`config.mk`:
```
export PLATFORM = asap7
export DESIGN_NAME = mem_access_ctrl
export DESIGN_NICKNAME = d
export VERILOG_FILES = /design/src/rtl/mem_access_ctrl.sv
export SDC_FILE = /design/constraint.sdc
export NUM_CORES = 1
export LEC_CHECK = 0
export ABC_AREA = 1
export BUFFER_PORTS_ARGS = -buffer_cell BUFx2_ASAP7_75t_R
export CAP_MARGIN = 20
export CORE_UTILIZATION = 54
export CORNER = TC
export DETAILED_ROUTE_END_ITERATION = 8
export PLACE_DENSITY = 0.83
export SYNTH_ARGS = -nofsm -noshare
export SYNTH_HDL_FRONTEND = slang
export SYNTH_SLANG_ARGS = --single-unit
```
`constraint.sdc`:
```
# times in ps, capacitances in fF
create_clock -name CLK -period 830 [get_ports CLK]
set_input_delay 124.5 -clock CLK [delete_from_list [all_inputs] [get_ports CLK]]
set_output_delay 124.5 -clock CLK [all_outputs]
set_load 2 [all_outputs]
```
`src/rtl/mem_access_ctrl.sv`:
```
// MEM-stage data-memory access controller: turns a load/store into a fixed-latency
// memory transaction, stalls the pipeline for its duration and formats load results.
module mem_access_ctrl #(
    parameter int unsigned LATENCY = 8,
    parameter int unsigned ADDR_W  = 12
) (
    input  logic              CLK,
    input  logic              RST,
    input  logic              req_ld,
    input  logic              req_st,
    input  logic [2:0]        funct3,
    input  logic [31:0]       addr,
    input  logic [31:0]       wdata,
    output logic              stall,
    output logic [31:0]       ld_data,
    output logic              ld_valid,
    output logic              misalign,
    output logic              mem_cs,
    output logic              mem_we,
    output logic [3:0]        mem_be,
    output logic [ADDR_W-1:0] mem_addr,
    output logic [31:0]       mem_wdata,
    input  logic [31:0]       mem_rdata
);

    localparam int unsigned CNT_W = $clog2(LATENCY + 1);

    typedef enum logic [1:0] {IDLE, BUSY, DONE} state_e;
    typedef enum logic [1:0] {SZ_B, SZ_H, SZ_W} size_e;

    // Undefined encodings fall through to word size.
    function automatic size_e size_of(input logic [2:0] f3);
        case (f3)
            3'b000, 3'b100: return SZ_B;
            3'b001, 3'b101: return SZ_H;
            default:        return SZ_W;
        endcase
    endfunction

    state_e             state_q, state_d;
    logic [CNT_W-1:0]   cnt_q, cnt_d;
    logic [ADDR_W-1:0]  waddr_q, waddr_d;
    logic [1:0]         off_q, off_d;
    logic [2:0]         f3_q, f3_d;
    logic               st_q, st_d;
    logic [31:0]        wdata_q, wdata_d;
    logic [3:0]         be_q, be_d;
    logic [31:0]        ld_data_q, ld_data_d;

    logic               req;
    size_e              req_size;
    logic               aligned;
    logic               last;
    logic [3:0]         req_be;
    logic [31:0]        req_wdata;
    logic [7:0]         rd_byte;
    logic [15:0]        rd_half;
    logic [31:0]        rd_fmt;
    logic               unused_addr;

    assign unused_addr = ^addr[31:ADDR_W+2];

    // A request seen while reset is held must not raise stall or misalign.
    assign req      = (req_ld | req_st) & ~RST;
    assign req_size = size_of(funct3);
    assign last     = (cnt_q == CNT_W'(1));

    always_comb begin
        aligned   = 1'b1;
        req_be    = 4'hF;
        req_wdata = wdata;
        case (req_size)
            SZ_B: begin
                req_be    = 4'b0001 << addr[1:0];
                req_wdata = {4{wdata[7:0]}};
            end
            SZ_H: begin
                aligned   = ~addr[0];
                req_be    = 4'b0011 << {addr[1], 1'b0};
                req_wdata = {2{wdata[15:0]}};
            end
            default: aligned = (addr[1:0] == 2'b00);
        endcase
        if (!req_st) begin
            req_be = 4'hF;
        end
    end

    always_comb begin
        rd_byte = mem_rdata[{off_q, 3'b000} +: 8];
        rd_half = off_q[1] ? mem_rdata[31:16] : mem_rdata[15:0];
        case (size_of(f3_q))
            SZ_B:    rd_fmt = {{24{~f3_q[2] & rd_byte[7]}}, rd_byte};
            SZ_H:    rd_fmt = {{16{~f3_q[2] & rd_half[15]}}, rd_half};
            default: rd_fmt = mem_rdata;
        endcase
    end

    // NOTE: every output and next-state value gets a default first so no path can infer a latch.
    always_comb begin
        state_d   = state_q;
        cnt_d     = cnt_q;
        waddr_d   = waddr_q;
        off_d     = off_q;
        f3_d      = f3_q;
        st_d      = st_q;
        wdata_d   = wdata_q;
        be_d      = be_q;
        ld_data_d = ld_data_q;
        stall     = 1'b0;
        misalign  = 1'b0;
        mem_cs    = 1'b0;
        mem_we    = 1'b0;
        ld_valid  = 1'b0;

        case (state_q)
            IDLE: begin
                if (req) begin
                    if (!aligned) begin
                        misalign = 1'b1;
                    end else begin
                        stall   = 1'b1;
                        waddr_d = addr[ADDR_W+1:2];
                        off_d   = addr[1:0];
                        f3_d    = funct3;
                        st_d    = req_st;
                        wdata_d = req_wdata;
                        be_d    = req_be;
                        cnt_d   = CNT_W'(LATENCY - 1);
                        state_d = BUSY;
                    end
                end
            end
            BUSY: begin
                stall  = 1'b1;
                mem_cs = 1'b1;
                mem_we = st_q & last;
                cnt_d  = cnt_q - CNT_W'(1);
                if (last) begin
                    state_d = DONE;
                    if (!st_q) begin
                        ld_data_d = rd_fmt;
                    end
                end
            end
            DONE: begin
                ld_valid = ~st_q;
                state_d  = IDLE;
            end
            default: state_d = IDLE;
        endcase
    end

    // NOTE: state registers use non-blocking assignments so every flop samples pre-edge values.
    always_ff @(posedge CLK or posedge RST) begin
        if (RST) begin
            state_q   <= IDLE;
            cnt_q     <= '0;
            waddr_q   <= '0;
            off_q     <= '0;
            f3_q      <= '0;
            st_q      <= 1'b0;
            wdata_q   <= '0;
            be_q      <= '0;
            ld_data_q <= '0;
        end else begin
            state_q   <= state_d;
            cnt_q     <= cnt_d;
            waddr_q   <= waddr_d;
            off_q     <= off_d;
            f3_q      <= f3_d;
            st_q      <= st_d;
            wdata_q   <= wdata_d;
            be_q      <= be_d;
            ld_data_q <= ld_data_d;
        end
    end

    assign mem_be    = (state_q == BUSY) ? be_q : 4'h0;
    assign mem_addr  = waddr_q;
    assign mem_wdata = wdata_q;
    assign ld_data   = ld_data_q;

endmodule

```
`asap7_excerpts/config.mk`:
```
# From asap7/config.mk (excerpt)
# A value set with ?= is a default, which the design's own settings replace.
export DONT_USE_CELLS          = *x1p*_ASAP7* *xp*_ASAP7*
export DONT_USE_CELLS          += SDF* ICG*
export MIN_ROUTING_LAYER       ?= M2
export MIN_CLK_ROUTING_LAYER   ?= M4
export MAX_ROUTING_LAYER       ?= M7
```
`asap7_excerpts/tech.lef`:
```
# From asap7/lef/asap7_tech_1x_201209.lef (excerpt)
LAYER M2
  TYPE ROUTING ;
  DIRECTION HORIZONTAL ;
  WIDTH 0.018 ;
  PITCH 0.045 0.036 ;
END M2
LAYER M3
  TYPE ROUTING ;
  DIRECTION VERTICAL ;
  PITCH 0.036 ;
  WIDTH 0.018 ;
END M3
LAYER M4
  TYPE ROUTING ;
  DIRECTION HORIZONTAL ;
  PITCH 0.048 ;
  WIDTH 0.024 ;
END M4
LAYER M5
  TYPE ROUTING ;
  DIRECTION VERTICAL ;
  PITCH 0.048 ;
  WIDTH 0.024 ;
END M5
LAYER M6
  TYPE ROUTING ;
  DIRECTION HORIZONTAL ;
  PITCH 0.064 ;
  WIDTH 0.032 ;
END M6
LAYER M7
  TYPE ROUTING ;
  DIRECTION VERTICAL ;
  PITCH 0.064 ;
  WIDTH 0.032 ;
  TYPE ROUTING ;
  DIRECTION VERTICAL ;
END M7
# From asap7/lef/asap7sc7p5t_28_R_1x_220121a.lef (excerpt)
SITE asap7sc7p5t
  CLASS CORE ;
  SIZE 0.054 BY 0.270 ;
END asap7sc7p5t
```
`asap7_excerpts/setRC.tcl`:
```
# From asap7/setRC.tcl (excerpt)
# kohm/um and fF/um, for estimates until the routed wires are extracted.
set_layer_rc -layer M2 -resistance 4.62311E-02 -capacitance 1.84542E-01
set_layer_rc -layer M3 -resistance 3.63251E-02 -capacitance 1.53955E-01
set_layer_rc -layer M4 -resistance 2.03083E-02 -capacitance 1.89434E-01
set_layer_rc -layer M5 -resistance 1.93005E-02 -capacitance 1.71593E-01
set_layer_rc -layer M6 -resistance 1.18619E-02 -capacitance 1.76146E-01
set_layer_rc -layer M7 -resistance 1.25311E-02 -capacitance 1.47030E-01
set_wire_rc -signal -resistance 3.23151E-02 -capacitance 1.73323E-01
set_wire_rc -clock -resistance 5.13971E-02 -capacitance 1.44549E-01
```
`asap7_excerpts/cells.lib`:
```
/* Parts of the Liberty data used for synthesis and timing (excerpt, values as in the source).
   Cells: for some kinds of gate, the type with the most instances after synthesis (run 1). Some
   cells of the worst setup path after synthesis (run 1) are included. Some of that path's arcs have
   their delay table, with only the index points near the path's slews and loads. Of an arc's
   conditions, only those that set its delay on the path are kept. All files have the units and
   conditions of the first. Everything else is left out. */
/* asap7/lib/NLDM/asap7sc7p5t_INVBUF_RVT_TT_nldm_220122.lib.gz */
library (asap7sc7p5t_INVBUF_RVT_TT_nldm_211120) {
  delay_model : table_lookup;
  capacitive_load_unit (1,ff);
  leakage_power_unit : "1pW";
  time_unit : "1ps";
  voltage_unit : "1V";
  nom_temperature : 25;
  nom_voltage : 0.7;
  operating_conditions (PVT_0P7V_25C) {
    process : 1;
    temperature : 25;
    voltage : 0.7;
  }
  lu_table_template (delay_template_7x7_x1) {
    variable_1 : input_net_transition;
    variable_2 : total_output_net_capacitance;
  }
  cell (BUFx3_ASAP7_75t_R) {
    area : 0.08748;
    pin (Y) {
      direction : output;
      function : "A";
      timing () {
        related_pin : "A";
        timing_sense : positive_unate;
        timing_type : combinational;
        cell_fall (delay_template_7x7_x1) {
          index_1 ("20, 40, 80");
          index_2 ("5.76, 11.52");
          values ( \
            "27.9728, 34.4761", \
            "34.4179, 41.1153", \
            "43.3931, 50.3196" \
          );
        }
      }
    }
    pin (A) {
      direction : input;
      capacitance : 0.62959;
    }
  }
  cell (INVx1_ASAP7_75t_R) {
    area : 0.04374;
    leakage_power () {
      value : 51.1588;
    }
    pin (Y) {
      direction : output;
      function : "!A";
      timing () {
        related_pin : "A";
        timing_sense : negative_unate;
        timing_type : combinational;
        cell_rise (delay_template_7x7_x1) {
          index_1 ("5, 10, 20, 40");
          index_2 ("1.44, 2.88, 5.76, 11.52, 23.04, 46.08");
          values ( \
            "9.84125, 15.5755, 26.9756, 49.6911, 95.0852, 185.841", \
            "11.6159, 17.3129, 28.738, 51.4415, 96.774, 187.526", \
            "15.2686, 21.1646, 32.4575, 55.0418, 100.506, 191.151", \
            "20.6986, 28.2361, 39.9619, 62.513, 107.798, 198.791" \
          );
        }
      }
    }
    pin (A) {
      direction : input;
      capacitance : 0.619928;
    }
  }
}
/* asap7/lib/NLDM/asap7sc7p5t_OA_RVT_TT_nldm_211120.lib.gz */
library (asap7sc7p5t_OA_RVT_TT_nldm_211120) {
  lu_table_template (delay_template_7x7_x1) {
    variable_1 : input_net_transition;
    variable_2 : total_output_net_capacitance;
  }
  cell (OAI21x1_ASAP7_75t_R) {
    area : 0.11664;
    pin (Y) {
      direction : output;
      function : "(!A1 * !A2) + (!B)";
      timing () {
        related_pin : "B";
        timing_sense : negative_unate;
        timing_type : combinational;
        when : "(!A1 * A2)";
        cell_fall (delay_template_7x7_x1) {
          index_1 ("160, 320");
          index_2 ("0.72, 1.44");
          values ( \
            "26.772, 32.9743", \
            "34.6669, 42.8067" \
          );
        }
      }
    }
    pin (A1) {
      direction : input;
      capacitance : 1.1124;
    }
    pin (A2) {
      direction : input;
      capacitance : 0.952497;
    }
    pin (B) {
      direction : input;
      capacitance : 1.25069;
    }
  }
}
/* asap7/lib/NLDM/asap7sc7p5t_SEQ_RVT_TT_nldm_220123.lib */
library (asap7sc7p5t_SEQ_RVT_TT_nldm_220123) {
  cell (DFFASRHQNx1_ASAP7_75t_R) {
    area : 0.37908;
    leakage_power () {
      value : 288.555;
    }
    pin (QN) {
      direction : output;
      function : "IQN";
    }
    pin (CLK) {
      direction : input;
      capacitance : 0.462899;
    }
    pin (D) {
      direction : input;
      capacitance : 0.561679;
    }
    pin (RESETN) {
      direction : input;
      capacitance : 0.73979;
    }
    pin (SETN) {
      direction : input;
      capacitance : 1.07945;
    }
    ff (IQN,IQNN) {
      clear : "!SETN";
      clocked_on : "CLK";
      next_state : "!D";
      preset : "!RESETN";
    }
  }
}
/* asap7/lib/NLDM/asap7sc7p5t_SIMPLE_RVT_TT_nldm_211120.lib.gz */
library (asap7sc7p5t_SIMPLE_RVT_TT_nldm_211120) {
  lu_table_template (delay_template_7x7_x1) {
    variable_1 : input_net_transition;
    variable_2 : total_output_net_capacitance;
  }
  cell (AND2x2_ASAP7_75t_R) {
    area : 0.08748;
    pin (Y) {
      direction : output;
      function : "(A * B)";
      timing () {
        related_pin : "B";
        timing_sense : positive_unate;
        timing_type : combinational;
        cell_fall (delay_template_7x7_x1) {
          index_1 ("20, 40");
          index_2 ("1.44, 2.88, 5.76");
          values ( \
            "24.3725, 27.4639, 32.7735", \
            "30.8326, 34.0313, 39.3245" \
          );
        }
      }
    }
    pin (A) {
      direction : input;
      capacitance : 0.483326;
    }
    pin (B) {
      direction : input;
      capacitance : 0.526322;
    }
  }
  cell (NAND2x1_ASAP7_75t_R) {
    area : 0.08748;
    leakage_power () {
      value : 91.2355;
    }
    pin (Y) {
      direction : output;
      function : "(!A) + (!B)";
    }
    pin (A) {
      direction : input;
      capacitance : 0.990183;
    }
    pin (B) {
      direction : input;
      capacitance : 0.990331;
    }
  }
  cell (NAND2x2_ASAP7_75t_R) {
    area : 0.1458;
    pin (Y) {
      direction : output;
      function : "(!A) + (!B)";
      timing () {
        related_pin : "A";
        timing_sense : negative_unate;
        timing_type : combinational;
        cell_fall (delay_template_7x7_x1) {
          index_1 ("20, 40, 80, 160");
          index_2 ("2.88, 5.76, 11.52");
          values ( \
            "13.0343, 17.5274, 25.8367", \
            "16.1821, 21.4643, 30.6183", \
            "20.2998, 27.0578, 38.0637", \
            "24.8894, 34.2498, 48.8534" \
          );
        }
      }
    }
    pin (A) {
      direction : input;
      capacitance : 1.92205;
    }
    pin (B) {
      direction : input;
      capacitance : 2.03952;
    }
  }
  cell (NOR2x1_ASAP7_75t_R) {
    area : 0.08748;
    leakage_power () {
      value : 82.0628;
    }
    pin (Y) {
      direction : output;
      function : "(!A * !B)";
      timing () {
        related_pin : "B";
        timing_sense : negative_unate;
        timing_type : combinational;
        cell_rise (delay_template_7x7_x1) {
          index_1 ("40, 80");
          index_2 ("2.88, 5.76, 11.52");
          values ( \
            "27.8606, 39.4473, 61.8779", \
            "36.3008, 51.8688, 75.5422" \
          );
        }
      }
    }
    pin (A) {
      direction : input;
      capacitance : 1.00136;
    }
    pin (B) {
      direction : input;
      capacitance : 1.01718;
    }
  }
}
```
# After elaboration in Yosys (flattened, before gate mapping)

Cells that the tools add are included.

Register bits: 92
Input port bits: 103
Logic and storage cells: 76

Add/subtract/negate cells: 1
Equality and inequality tests: 14
Shift operators: 3
Muxes and demuxes: 25
Bitwise gates (word level): 9
Reduce and logical (&&, ||, !) cells: 15

Operators by type and width:

| cell                                                                | number |
|---|---|
| 32-bit case mux with 2 select lines                                 | 2 |
| 32-bit by 6-bit indexed part select with 8-bit output               | 1 |
| 16-bit two-way mux                                                  | 1 |
| 4-bit two-way mux                                                   | 4 |
| 4-bit case mux with 2 select lines                                  | 2 |
| 3-bit == test (second input constant)                               | 4 |
| 2-bit case mux with 2 select lines                                  | 3 |
| 3-bit AND reduction                                                 | 4 |
| 2-bit logical NOT                                                   | 4 |
| 1-bit two-way mux                                                   | 8 |
| 2-bit OR reduction                                                  | 4 |
| 2-bit by 1-bit == test with 1-bit output (second input constant)    | 3 |
| 3-bit by 1-bit == test with 1-bit output (second input constant)    | 2 |
| 3-bit logical NOT                                                   | 2 |
| 2-bit two-way mux                                                   | 3 |
| 2-bit != test (second input constant)                               | 3 |
| 1-bit AND                                                           | 4 |
| 4-bit by 1-bit == test with 1-bit output (second input constant)    | 1 |
| 1-bit NOT                                                           | 4 |
| 1-bit case mux with 2 select lines                                  | 2 |
| 1-bit by 2-bit left shift with 4-bit output (first input constant)  | 1 |
| 2-bit by 2-bit left shift with 4-bit output (first input constant)  | 1 |
| 4-bit by 1-bit subtractor with 4-bit output (second input constant) | 1 |
| 2-bit == test (second input constant)                               | 1 |
| other kinds (2)                                                     | 2 |

# Depth between registers and ports, before layout

Gate-level depths: netlist (run 1).

Word-level depth: 8
Depth in mapped cells: 9
Gate-level depth less buffers: 7

# Worst setup path before layout (run 1)

No wires, ideal clock.

Kind: input -> output
Start point: input port RST
End point: output port stall
Arrival: 605.7 ps
Setup slack: 99.8 ps
Stages: 7
Path buffers: 1
Cell sequence: INVx1 OAI21x1 NOR2x1 NAND2x2 BUFx3 AND2x2 INVx1

Longest elaborated chain between the ends: 4

Ends and longest elaborated chain:

| item                               | RTL line | source |
|---|---|---|
| from (decl)                        | 8        | `input logic RST,` |
| 1-bit NOT                          | 64       | `assign req = (req_ld \| req_st) & ~RST;` |
| 1-bit AND                          | 64       |  |
| 1-bit two-way mux                  | 118      | `if (req) begin` |
| 1-bit case mux with 2 select lines | 116      | `case (state_q)` |
| to (decl)                          | 14       | `output logic stall,` |

Every way passes these cells.

# Worst setup path after layout (run 1)

Start point: input port funct3[1]
End point: output port stall

Longest elaborated chain between the ends: 8

Ends and longest elaborated chain:

| item                                                                                 | RTL line | source |
|---|---|---|
| from (decl)                                                                          | 11       | `input logic [2:0] funct3,` |
| 3-bit by 1-bit == test with 1-bit output (tied with other cells)                     | 33       | `case (f3)` |
| 2-bit OR reduction                                                                   | 33       |  |
| 2-bit case mux with 2 select lines *                                                 | 33       |  |
| 2-bit by 1-bit == test with 1-bit output / 2-bit logical NOT (equally long branches) | 72       | `case (req_size)` |
| 1-bit case mux with 2 select lines *                                                 | 72       |  |
| 1-bit two-way mux *                                                                  | 119      | `if (!aligned) begin` |
| 1-bit two-way mux *                                                                  | 118      |  |
| 1-bit case mux with 2 select lines *                                                 | 116      |  |

Every way passes the cells marked *; elsewhere a longest branch is shown, timed or not.

# Cells and area after synthesis (run 1), for the excerpt's cell types

Cells by type:

| library cell                  | number | area (µm²) |
|---|---|---|
| INVx1                         | 117    | 5.118 |
| DFFASRHQNx1                   | 92     | 34.875 |
| NAND2x1                       | 71     | 6.211 |
| NOR2x1                        | 69     | 6.036 |
| OAI21x1                       | 44     | 5.132 |
| AND2x2                        | 39     | 3.412 |
| BUFx3                         | 9      | 0.787 |
| NAND2x2                       | 3      | 0.437 |
| types not in the excerpt (13) | 211    | 20.456 |
| total                         | 655    | 82.464 |

# Worst setup path after synthesis (run 1), arc by arc

No wires, ideal clock.

Kind: input -> output
Input arrival: 124.5 ps

Arc by arc:

| library cell | pins   | edge in and out | slew at the input (ps) | fanout | load (fF) | arc delay (ps) | arrival at the output (ps) |
|---|---|---|---|---|---|---|---|
| INVx1        | A -> Y | fall -> rise    | 0.0                    | 93     | 69.31     | 275.7          | 400.2 |
| OAI21x1      | B -> Y | rise -> fall    | 604.5                  | 1      | 1.01      | 53.4           | 453.6 |
| NOR2x1       | B -> Y | fall -> rise    | 79.5                   | 7      | 5.22      | 48.8           | 502.4 |
| NAND2x2      | A -> Y | rise -> fall    | 62.9                   | 10     | 6.85      | 26.6           | 529.0 |
| BUFx3        | A -> Y | fall -> fall    | 34.2                   | 10     | 6.96      | 33.9           | 562.9 |
| AND2x2       | B -> Y | fall -> fall    | 20.6                   | 3      | 2.54      | 26.9           | 589.9 |
| INVx1        | A -> Y | fall -> rise    | 15.3                   | 1      | 2.00      | 15.8           | 605.7 |

Arrival: 605.7 ps
Data required time: 705.5 ps
Setup slack: 99.8 ps

==> impl_results.md, run 1 <==
- CP peak stage delay: 69 ps
- Final worst-path cycle share: 67.0%
- Mapped Avg Cell Area: 0.126 um^2
- Mapped Cells: 655
- Core area: 150 um^2
- CTS sink cnt: 92
- Hold Path Class: flip-flop to flip-flop
- Initial Utilization: 55.1%
- Top delay family on crit path: buffers and inverters
- Most common cell after layout, fill and taps aside: BUFx2
- Sequential-to-total area share from yosys stat: 42.3%
- Overflow after GRT: 0
- WP data required: 706 ps
- RSZ-0062 raised after global routing: no
- DRT Pass-1 Iters: 3
- Die area: 206 um^2
- Pin slew with the least headroom to its limit: 241 ps
- Critical-path cell list: BUFx2 -> INVx2 -> NAND2x2 -> AOI21x1 -> NAND2x2 -> AND2x2 -> INVx1 -> BUFx2
- M2 WL: 583 um
- YS warnings: 1
- Min-Delay Path Depth: 1
- CTS root buf: BUFx4
- Largest net degree at the start of global routing: 73
- Post-route clock skew: 4.34 ps
- Final ANT Viol Nets: 0
- Leakage: 64.4 nW
- Critical path type: input pin to output port
- Placement Rows: 45
- Antenna Cells: 0
- Slew HR: 24.8%
- R2R cell count: 7
- Syn-to-layout area delta: 21.9%
- Worst-path clk slew: 28 ps
- Post-CTS setup buffers: 0
- Commonest non-fill, non-tap cells in the layout: BUFx2 (171), INVx1 (116), DFFASRHQNx1 (92), TIEHIx1 (92), NAND2x1 (71)
- Status: finished, final reports clean
- Setup Viol. Count Final: 0
- Drt total wl: 1760 um
- Net count, final: 995
- Startpoint class of the critical path: input pin
- Final Hold Viols: 0
- Worst Path Max Fanout: 34
- WL M3: 843 um
- M4 wire len: 257 um
- Worst VDD drop: 1.92 mV
- Crit path buf inv count: 4
- Gpl congestion: 0.576
- Latest clock arrival within the worst-skew pair: 65 ps
- CTS Hold Bufs: 0
- Cts bufs inserted: 9
- Setup TNS: 0 ps
- Unique masters post-synth: 21
- Arr. time, crit path: 431 ps
- Number of global-route vias before repair: 5981
- Iteration-0 DRC count of the detailed router: 120
- Period minus WS final: 556 ps
- Crit. End Element: output port
- Cell Area, Synth: 82.5 um^2
- Vias per cell: 6.33
- Critical R2R Launch: cnt_q[0]
- CTS tree: built
- Gr usage total: 10.6%
- Clk buf depth: 2
- Chip width: 14.4 um
- H-Tree Depth: 3
- Max-cap violation count: 0
- Uppermost layer routed: M5
- R2r setup slk: 384 ps
- Hpwl dp: 1360 um
- Final worst slack: 274 ps
- First-pass GRT wire length: 2840 um
- Die height: 14.4 um
- CTS resizes: 0
- Startpoint of the lowest-slack hold path: mem_wdata[11]
- Reg-to-reg endpoint: ld_data[13]
- Pwr/cell area: 7320 mW/mm^2
- Seq cells post-synth: 92
- Hold Path End: mem_wdata[11]
- DR vias: 6245
- Slowest CP cell: BUFx2
- Fmax: 1.80 GHz
- # port buffers: 169
- DR WL/cell: 1.78 um
- Pre-CTS WS: 210 ps
- Max-slew violation count: 0
- Share of layout cells above drive strength 1: 26.8%
- Remaining DRCs: 0
- I/O Pins: 188
worst register-to-register path, stage by stage (launching register included):
cell	delay, ps
DFFASRHQNx1	73
INVx1	22
NAND2x1	22
NOR2x1	23
AND2x2	70
NAND2x2	144
NOR2x1	51
AOI21x1	20
Yosys cell counts (all sizes together):
cell,count,share of area (%)
AO21,68,7.2
OR2,2,0.21
NAND2,74,8.1
OR3,12,1.3
AND3,24,2.5
AOI21,62,8.8
NOR3,7,1.4
BUF,39,3.9
AND2,39,4.1
OAI21,44,6.2
NOR2,69,7.3
TIEHI,1,0.053
DFFASRHQN,92,42
INV,120,6.4
OA21,2,0.25
area by class of cell:
type | instances | area, um^2
Fill cell | 826 | 49.0
Tie cell | 92 | 4.02
Timing Repair Buffer | 174 | 12.8
Multi-Input combinational cell | 403 | 39.1
Sequential cell | 92 | 34.9
Clock buffer | 14 | 1.65
Tap cell | 90 | 2.62
Clock inverter | 2 | 0.175
Inverter | 120 | 5.34
power by group:
part	switching, W	total [W]	leakage, nW	internal, W
Combinational	0.000243	0.000401	46.4	0.000159
Clock	0.0000441	0.0000814	2.27	0.0000372
Sequential	0.0000317	0.000253	15.7	0.000221
layer usage:
layer | GRT usage [%] | vias to the layer above
M1 | - | 2409
M2 | 22.4 | 3341
M3 | 20.6 | 413
M4 | 5.67 | 82
M5 | 3.73 | 0
M6 | 0 | 0
M7 | 0 | -
how the worst max path moves through the flow:
stage               from  cells past startpoint  slack, ps       to
4_1_cts        funct3[1]                      8        276    stall
2_1_floorplan        RST                      7        100    stall
6_report       funct3[1]                      8        274    stall
5_1_grt        funct3[1]                      9        251  be_q[0]
3_5_place_dp   funct3[1]                      9        210  be_q[0]
3_3_place_gp   funct3[1]                      9        211  be_q[2]
stage by stage:
step                      util, %  instances  area [um^2]  power (W)  hold WS (ps)
after detailed placement     66.0        971         98.7   0.000660          57.1
final                        67.2        987          101   0.000736          55.4
after floorplan                 -        746         86.4   0.000562          54.8
after CTS                    67.2        987          101   0.000739          56.0
after global placement       65.9        970         98.6   0.000652          56.1
after global routing         67.2        987          101   0.000765          57.3
sequential cells by signal, indices dropped and copies added (netlist names):
| name | flops |
|---|---|
| mem_wdata | 32 |
| mem_addr | 12 |
| f3_q | 3 |
| ld_data | 32 |
| st_q | 1 |
| off_q | 2 |
| be_q | 4 |
| cnt_q | 4 |
| state_q | 2 |
logic make-up (layout without fill, tap and decap cells):
group                  Yosys count  count (layout)  share of synthesized area (%)
AND/OR/NAND/NOR                227             227                           24.9
other                            1              92                         0.0530
flip-flops                      92              92                           42.3
AO/OA/AOI/OAI                  176             176                           22.5
buffers and inverters          159             310                           10.3
No activity file was read; power rests on OpenSTA's default activity.
==> run 2, diff against run 1 <==
- ABC_AREA: 1 -> 0
- CORE_UTILIZATION: 54 -> 47
- PLACE_DENSITY: 0.83 -> 0.78
- clock period: 830 -> 460 ps (I/O delays scaled with it)
==> run 2 against run 1 <==
Effect of this change:
- combinational power is 49% higher
- sequential power is 90% higher
- synthesized area is 12% lower
- register-to-register slack worse by 290 ps
- clock-buffer cell count is 1 lower
- die area is 1.3% higher
- clock power is 62% higher
- largest power group unchanged
- worst setup slack worse by 230 ps
- sequential share of layout area is 3.4 points higher
==> impl_results.md, run 2 <==
- Remaining DRCs: 0 (unchanged)
- Final Hold Viols: 0 (unchanged)
- Latest clock arrival within the worst-skew pair: 65 ps (about the same)
- Final worst slack: 47.3 ps (-227 ps)
- Multi-input logic area: 31.2 um^2 (-20%)
- Fill count: 845 (+2.3%)
- R2r setup slk: 90 ps (-294 ps)
- Final ANT Viol Nets: 0 (unchanged)
- Worst setup startpoint: state_q[1]
- Status: finished, final reports clean
- Critical R2R Launch: cnt_q[1]
- Overflow after GRT: 0 (unchanged)
- Placement Rows: 45 (unchanged)
- Core area: 151 um^2 (+0.88%)
- RSZ-0062 raised after global routing: no
- Seq cells post-synth: 92 (unchanged)
- CTS resizes: 0 (unchanged)
- Commonest non-fill, non-tap cells in the layout: BUFx2 (172), INVx1 (94), DFFASRHQNx1 (92), TIEHIx1 (92), OA21x2 (54)
- Cell taking the most area after synthesis: DFFASRHQNx1
- Hpwl dp: 1310 um (-3.8%)
- Drt total wl: 1690 um (-3.6%)
- Slew HR: 39.0% (+14 points)
- R2R cell count: 5 (-2)
- Reg area: 34.9 um^2 (unchanged)
- Reg-to-reg endpoint: ld_data[19]
- DR WL/cell: 1.94 um (+9.2%)
- Iteration-0 DRC count of the detailed router: 119 (-0.83%)
- Largest net degree at the start of global routing: 66 (-9.6%)
- DRT Pass-1 Iters: 2 (-1)
- # port buffers: 169 (unchanged)
- Startpoint of the lowest-slack hold path: mem_rdata[20]
- Clk buf depth: 2 (unchanged)
- Number of global-route vias before repair: 5662 (-5.3%)
- CTS tree: built
- Fmax: 2.42 GHz
- CTS root buf: BUFx4
- Hold Path Class: input pin to flip-flop
- Most common cell after layout, fill and taps aside: BUFx2
- H-Tree Depth: 3 (unchanged)
- Syn-to-layout area delta: 25.7%
- Critical path type: flip-flop to output port
- Startpoint class of the critical path: flip-flop
- Mapped Avg Cell Area: 0.138 um^2 (+9.8%)
- Mapped Cells: 527 (-20%)
- Die area: 209 um^2 (+1.3%)
- Top cell type's share of synthesized area: 47.9% (+5.6 points)
- YS warnings: 1 (unchanged)
- Gpl congestion: 0.544 (-5.4%)
- WP data required: 391 ps (-315 ps)
- Pre-CTS WS: 98.2 ps (-112 ps)
- Leakage: 64.5 nW (+0.19%)
- Synth area leaders: DFFASRHQNx1 (48%), OA21x2 (7.6%), AOI22x1 (6.2%)
- CTS sink cnt: 92 (unchanged)
- Sequential-to-total area share from yosys stat: 47.9% (+5.6 points)
- Max-cap violation count: 0 (unchanged)
- Crit. End Element: output port
- Cts bufs inserted: 9 (unchanged)
- Crit path buf inv count: 2 (-2)
- Vias per cell: 6.63 (+4.8%)
- CTS Hold Bufs: 0 (unchanged)
- Antenna Cells: 0 (unchanged)
- Net count, final: 879 (-12%)
- Unique masters post-synth: 28 (+33%)
- Cell Area, Synth: 72.9 um^2 (-12%)
- Dominant synthesized flop cell: DFFASRHQNx1
- Top delay family on crit path: simple AND/OR/NAND/NOR gates
- Post-route clock skew: 3.69 ps (-0.652 ps)
- First-pass GRT wire length: 2700 um (-5.2%)
- Period minus WS final: 413 ps
- Worst VDD drop: 2.81 mV (+46%)
- Commonest cells post-synth: INVx1 (95), DFFASRHQNx1 (92), OA21x2 (54), AO21x1 (51), OR2x2 (46)
- Most common cell in the synthesized netlist: INVx1
- Chip width: 14.5 um (+0.65%)
- Worst-path clk slew: 28 ps (about the same)
- Post-CTS setup buffers: 0 (unchanged)
- Worst Path Max Fanout: 32 (-5.9%)
- Setup Viol. Count Final: 0 (unchanged)
- CP peak stage delay: 69 ps (about the same)
- Final worst-path cycle share: 89.7%
- Max-slew violation count: 0 (unchanged)
- Setup TNS: 0 ps (unchanged)
- Slowest CP cell: DFFASRHQNx1
- Post-synth ARST share: 100% (unchanged)
- Hold Path End: ld_data[20]
- Pin slew with the least headroom to its limit: 195 ps (-45.7 ps)
- Hold_ws: 23.5 ps (-32.0 ps)
- Min-Delay Path Depth: 3 (+2)
- Initial Utilization: 48.3% (-6.8 points)
- Critical-path cell list: INVx1 -> OR4x1 -> AO21x2 -> NAND2x1 -> BUFx2
- Gr usage total: 9.93% (-0.70 points)
- Pwr/cell area: 13200 mW/mm^2 (+80%)
- Arr. time, crit path: 344 ps (-88 ps)
- Die height: 14.5 um (+0.65%)
- DR vias: 5777 (-7.5%)
- Share of layout cells above drive strength 1: 45.1% (+18 points)
- I/O Pins: 188 (unchanged)
-- run 2: changes by cell type in the layout (fill, tap and decap cells not counted), moves of 8 or more --
cell,change
NOR2x1,-61
OA211x2,+17
INVx1,-22
AOI22x1,+31
OA21x2,+52
AND2x2,-8
OR2x2,+44
OAI21x1,-43
AO21x1,-18
NAND2x1,-41
AND3x1,-18
AOI21x1,-54
-- run 2: how the worst max path moves through the flow --
stage | end | cells past startpoint | slack [ps]
2_1_floorplan | be_q[0] | 1 | 148
3_3_place_gp | stall | 6 | 101
3_5_place_dp | ld_data[17] | 5 | 98
4_1_cts | stall | 5 | 46
5_1_grt | stall | 5 | 32
6_report | stall | 5 | 47
-- run 2: cell type report --
class                   count  area share [%]
flip-flops and latches     92            38.1
multi-input cells         308            34.0
repair buffers            178            14.4
inverters                  95            4.57
tie cells                  92            4.39
well taps                  90            2.86
clock buffers              13            1.43
clock inverters             3           0.286
-- run 2: layer usage --
metal	GRT usage, %	wire, um	share of wire, %
M5	4.36	100	5.9
M6	0	0	0
M4	4.41	232	14
M3	18.8	781	46
M7	0	0	0
M2	21.5	577	34
-- run 2: tightest hold or removal path, delay by kind of cell --
family                 cells  cell delay [ps]
AND/OR/NAND/NOR            1               10
AO/OA/AOI/OAI              1               11
buffers and inverters      1               16
-- run 2: report_power, final --
part | switching [W] | total, W | leakage [nW] | internal [W]
sequential | 0.0000721 | 0.000481 | 17.1 | 0.000409
clock | 0.0000795 | 0.000132 | 1.82 | 0.0000520
combinational | 0.000307 | 0.000596 | 45.6 | 0.000289
total | 0.000458 | 0.00121 | 64.5 | 0.000750
-- run 2: kinds of logic after synthesis --
group           count (synthesis)  synth area share, %
flops                          92                 47.9
xor+xnor                        1                0.220
simple gates                  137                 16.7
buf+inv                       126                 9.34
other cells                     1               0.0600
compound gates                170                 25.8
-- run 2: metrics by stage --
step / area (um^2) / total power [W] / utilization, % / instances
floorplan: 76.9 / 0.000915 / - / 618
global placement: 90.0 / 0.00108 / 59.7 / 855
detailed placement: 90.0 / 0.00109 / 59.7 / 855
CTS: 91.6 / 0.00121 / 60.7 / 871
global route: 91.6 / 0.00126 / 60.7 / 871
finish: 91.6 / 0.00121 / 60.7 / 871
==> run 3, diff against run 2 <==
- CORE_ASPECT_RATIO: default -> 1.75
- CORE_UTILIZATION: 47 -> 30
- PLACE_DENSITY: 0.78 -> default
==> run 3 against run 2 <==
Effect of this change:
- die area rose by 49%
- largest power group unchanged
- clock skew rose by 0.61 ps
- clock power increased by 14%
- clock-buffer cell count increased by 1
- wire length up 11%
- first-iteration DRC count down 15%
- highest routed layer unchanged
==> impl_results.md, run 3 (same netlist as run 2, synthesis figures left out) <==
- Status: finished, final reports clean
- Reg-to-reg endpoint: ld_data[23]
- Cell Count, Final, Fillers Out: 933 (+7.1%)
- CTS resizes: 0 (unchanged)
- Overflow after GRT: 0 (unchanged)
- DR WL/cell: 2.01 um (+3.5%)
- Worst-path clk slew: 30 ps (+2 ps)
- Final Hold Viols: 0 (unchanged)
- H-Tree Depth: 3 (unchanged)
- Worst VDD drop: 2.18 mV (-22%)
- DRT Pass-1 Iters: 4 (+2)
- Largest net degree at the start of global routing: 49 (-26%)
- Setup TNS: 0 ps (unchanged)
- Fill count: 1324 (+57%)
- Iteration-0 DRC count of the detailed router: 101 (-15%)
- Initial Utilization: 30.3% (-18 points)
- Remaining DRCs: 0 (unchanged)
- Core area: 240 um^2 (+59%)
- CTS sink cnt: 92 (unchanged)
- Psw: 0.000459 W (+0.27%)
- Chip width: 13.8 um (-4.6%)
- Worst setup startpoint: state_q[1]
- Die area: 312 um^2 (+49%)
- Hpwl dp: 1460 um (+12%)
- Die height: 22.6 um (+57%)
- # port buffers: 169 (unchanged)
- Dpl cells: 917 (+7.3%)
- CP peak stage delay: 70 ps (about the same)
- Leakage: 65.7 nW (+1.8%)
- Pre-CTS WS: 103 ps (+4.85 ps)
- Crit. End Element: output port
- Fmax: 2.59 GHz (+6.9%)
- Cts bufs inserted: 9 (unchanged)
- I/O Pins: 188 (unchanged)
- Multi-input logic area: 31.2 um^2 (unchanged)
- Setup Viol. Count Final: 0 (unchanged)
- Gr usage total: 7.44% (-2.5 points)
- Commonest non-fill, non-tap cells in the layout: BUFx2 (170), INVx1 (94), DFFASRHQNx1 (92), TIEHIx1 (92), OA21x2 (54)
- Most common cell after layout, fill and taps aside: BUFx2
- Startpoint class of the critical path: flip-flop
- Gpl congestion: 0.544 (about the same)
- Internal power: 0.000770 W (+2.6%)
- CTS root buf: BUFx4
- CTS Hold Bufs: 0 (unchanged)
- Latest clock arrival within the worst-skew pair: 66 ps (+2 ps)
- M2 WL: 654 um (+13%)
- Slew HR: 40.4% (+1.3 points)
- M4 wire len: 188 um (-19%)
- Worst Path Max Fanout: 10 (-69%)
- Pwr/cell area: 13100 mW/mm^2 (-0.84%)
- Max-cap violation count: 0 (unchanged)
- Pin slew with the least headroom to its limit: 191 ps (-4.25 ps)
- WL M3: 956 um (+22%)
- Final worst-path cycle share: 83.9% (-5.8 points)
- Share of layout cells above drive strength 1: 45.1% (unchanged)
- Max-slew violation count: 0 (unchanged)
- RSZ-0062 raised after global routing: no
- Hold Path End: ld_data[16]
- R2R cell count: 5 (unchanged)
- Hold Path Class: input pin to flip-flop
- CTS tree: built
- Reg area: 34.9 um^2 (unchanged)
- Critical-path cell list: INVx1 -> OR4x1 -> AO21x2 -> NAND2x1 -> BUFx2
- Power Total: 0.00123 W (+1.7%)
- Arr. time, crit path: 317 ps (-27 ps)
- Critical path type: flip-flop to output port
- First-pass GRT wire length: 2880 um (+6.7%)
- Post-route clock skew: 4.29 ps (+0.605 ps)
- Post-CTS setup buffers: 0 (unchanged)
- Final ANT Viol Nets: 0 (unchanged)
- Min-Delay Path Depth: 3 (unchanged)
- Critical R2R Launch: off_q[1]
- Hold_ws: 20.1 ps (-3.38 ps)
- Sw Share: 37.4% (-0.54 points)
- Net count, final: 879 (unchanged)
- Number of global-route vias before repair: 5331 (-5.8%)
- Clock share of power: 12.3% (+1.4 points)
- Final worst slack: 73.9 ps (+26.6 ps)
- DR vias: 5576 (-3.5%)
- WP data required: 391 ps (about the same)
- Placement Rows: 76 (+69%)
- Period minus WS final: 386 ps (-26.6 ps)
- Antenna Cells: 0 (unchanged)
- Vias per cell: 5.98 (-9.9%)
- Slowest CP cell: DFFASRHQNx1
- Flop pwr share: 39.1% (-0.7 points)
- R2r setup slk: 96 ps (+6 ps)
- Syn-to-layout area delta: 29.0%
- Drt total wl: 1880 um (+11%)
- Comb pwr share: 48.6% (-0.7 points)
- Clk buf depth: 2 (unchanged)
- Startpoint of the lowest-slack hold path: mem_rdata[16]
-- run 3: changes by cell type in the layout (fill, tap and decap cells not counted), sizes merged --
cell,previous run,this run
INV,98,97
BUF,191,192
-- run 3: layout make-up --
type	instances	share of cell area (%)
tie	92	4.28
clock inverter	2	0.186
sequential	92	37.1
tap	152	4.72
timing repair buffer	178	14.3
multi-input combinational	308	33.2
clock buffer	14	1.83
inverter	95	4.45
-- run 3: critical path, delay by kind of cell (launching register included) --
family,cells,cell delay (ps)
compound gates,1,49
buf+inv,2,47
flops,1,70
simple gates,2,80
-- run 3: metal layers --
layer	vias to the layer above	share of wire, %	track usage (%)
M1	2126	-	-
M2	3083	35	14.5
M3	293	51	15.9
M4	74	10	3.37
M5	0	4.0	2.57
M6	0	0	0
M7	-	0	0
-- run 3: worst max-delay path by stage --
stage | endpoint | cells past startpoint
6_report | stall | 5
5_1_grt | stall | 5
4_1_cts | stall | 5
3_5_place_dp | ld_data[31] | 5
3_3_place_gp | ld_data[31] | 5
2_1_floorplan | be_q[0] | 1
-- run 3: power by group through the flow --
stage / combinational, W / clock (W) / sequential (W)
floorplan: 0.000443 / 0 / 0.000472
finish: 0.000598 / 0.000151 / 0.000480
global route: 0.000633 / 0.000161 / 0.000487
CTS: 0.000607 / 0.000155 / 0.000481
global placement: 0.000604 / 0 / 0.000488
detailed placement: 0.000605 / 0 / 0.000489
-- run 3: metrics by stage --
stage | instance area, um^2 | util [%]
2_1_floorplan | 76.9 | -
5_1_grt | 94.0 | 39.1
3_3_place_gp | 92.1 | 38.3
4_1_cts | 94.0 | 39.1
3_5_place_dp | 92.1 | 38.3
6_report | 94.0 | 39.1
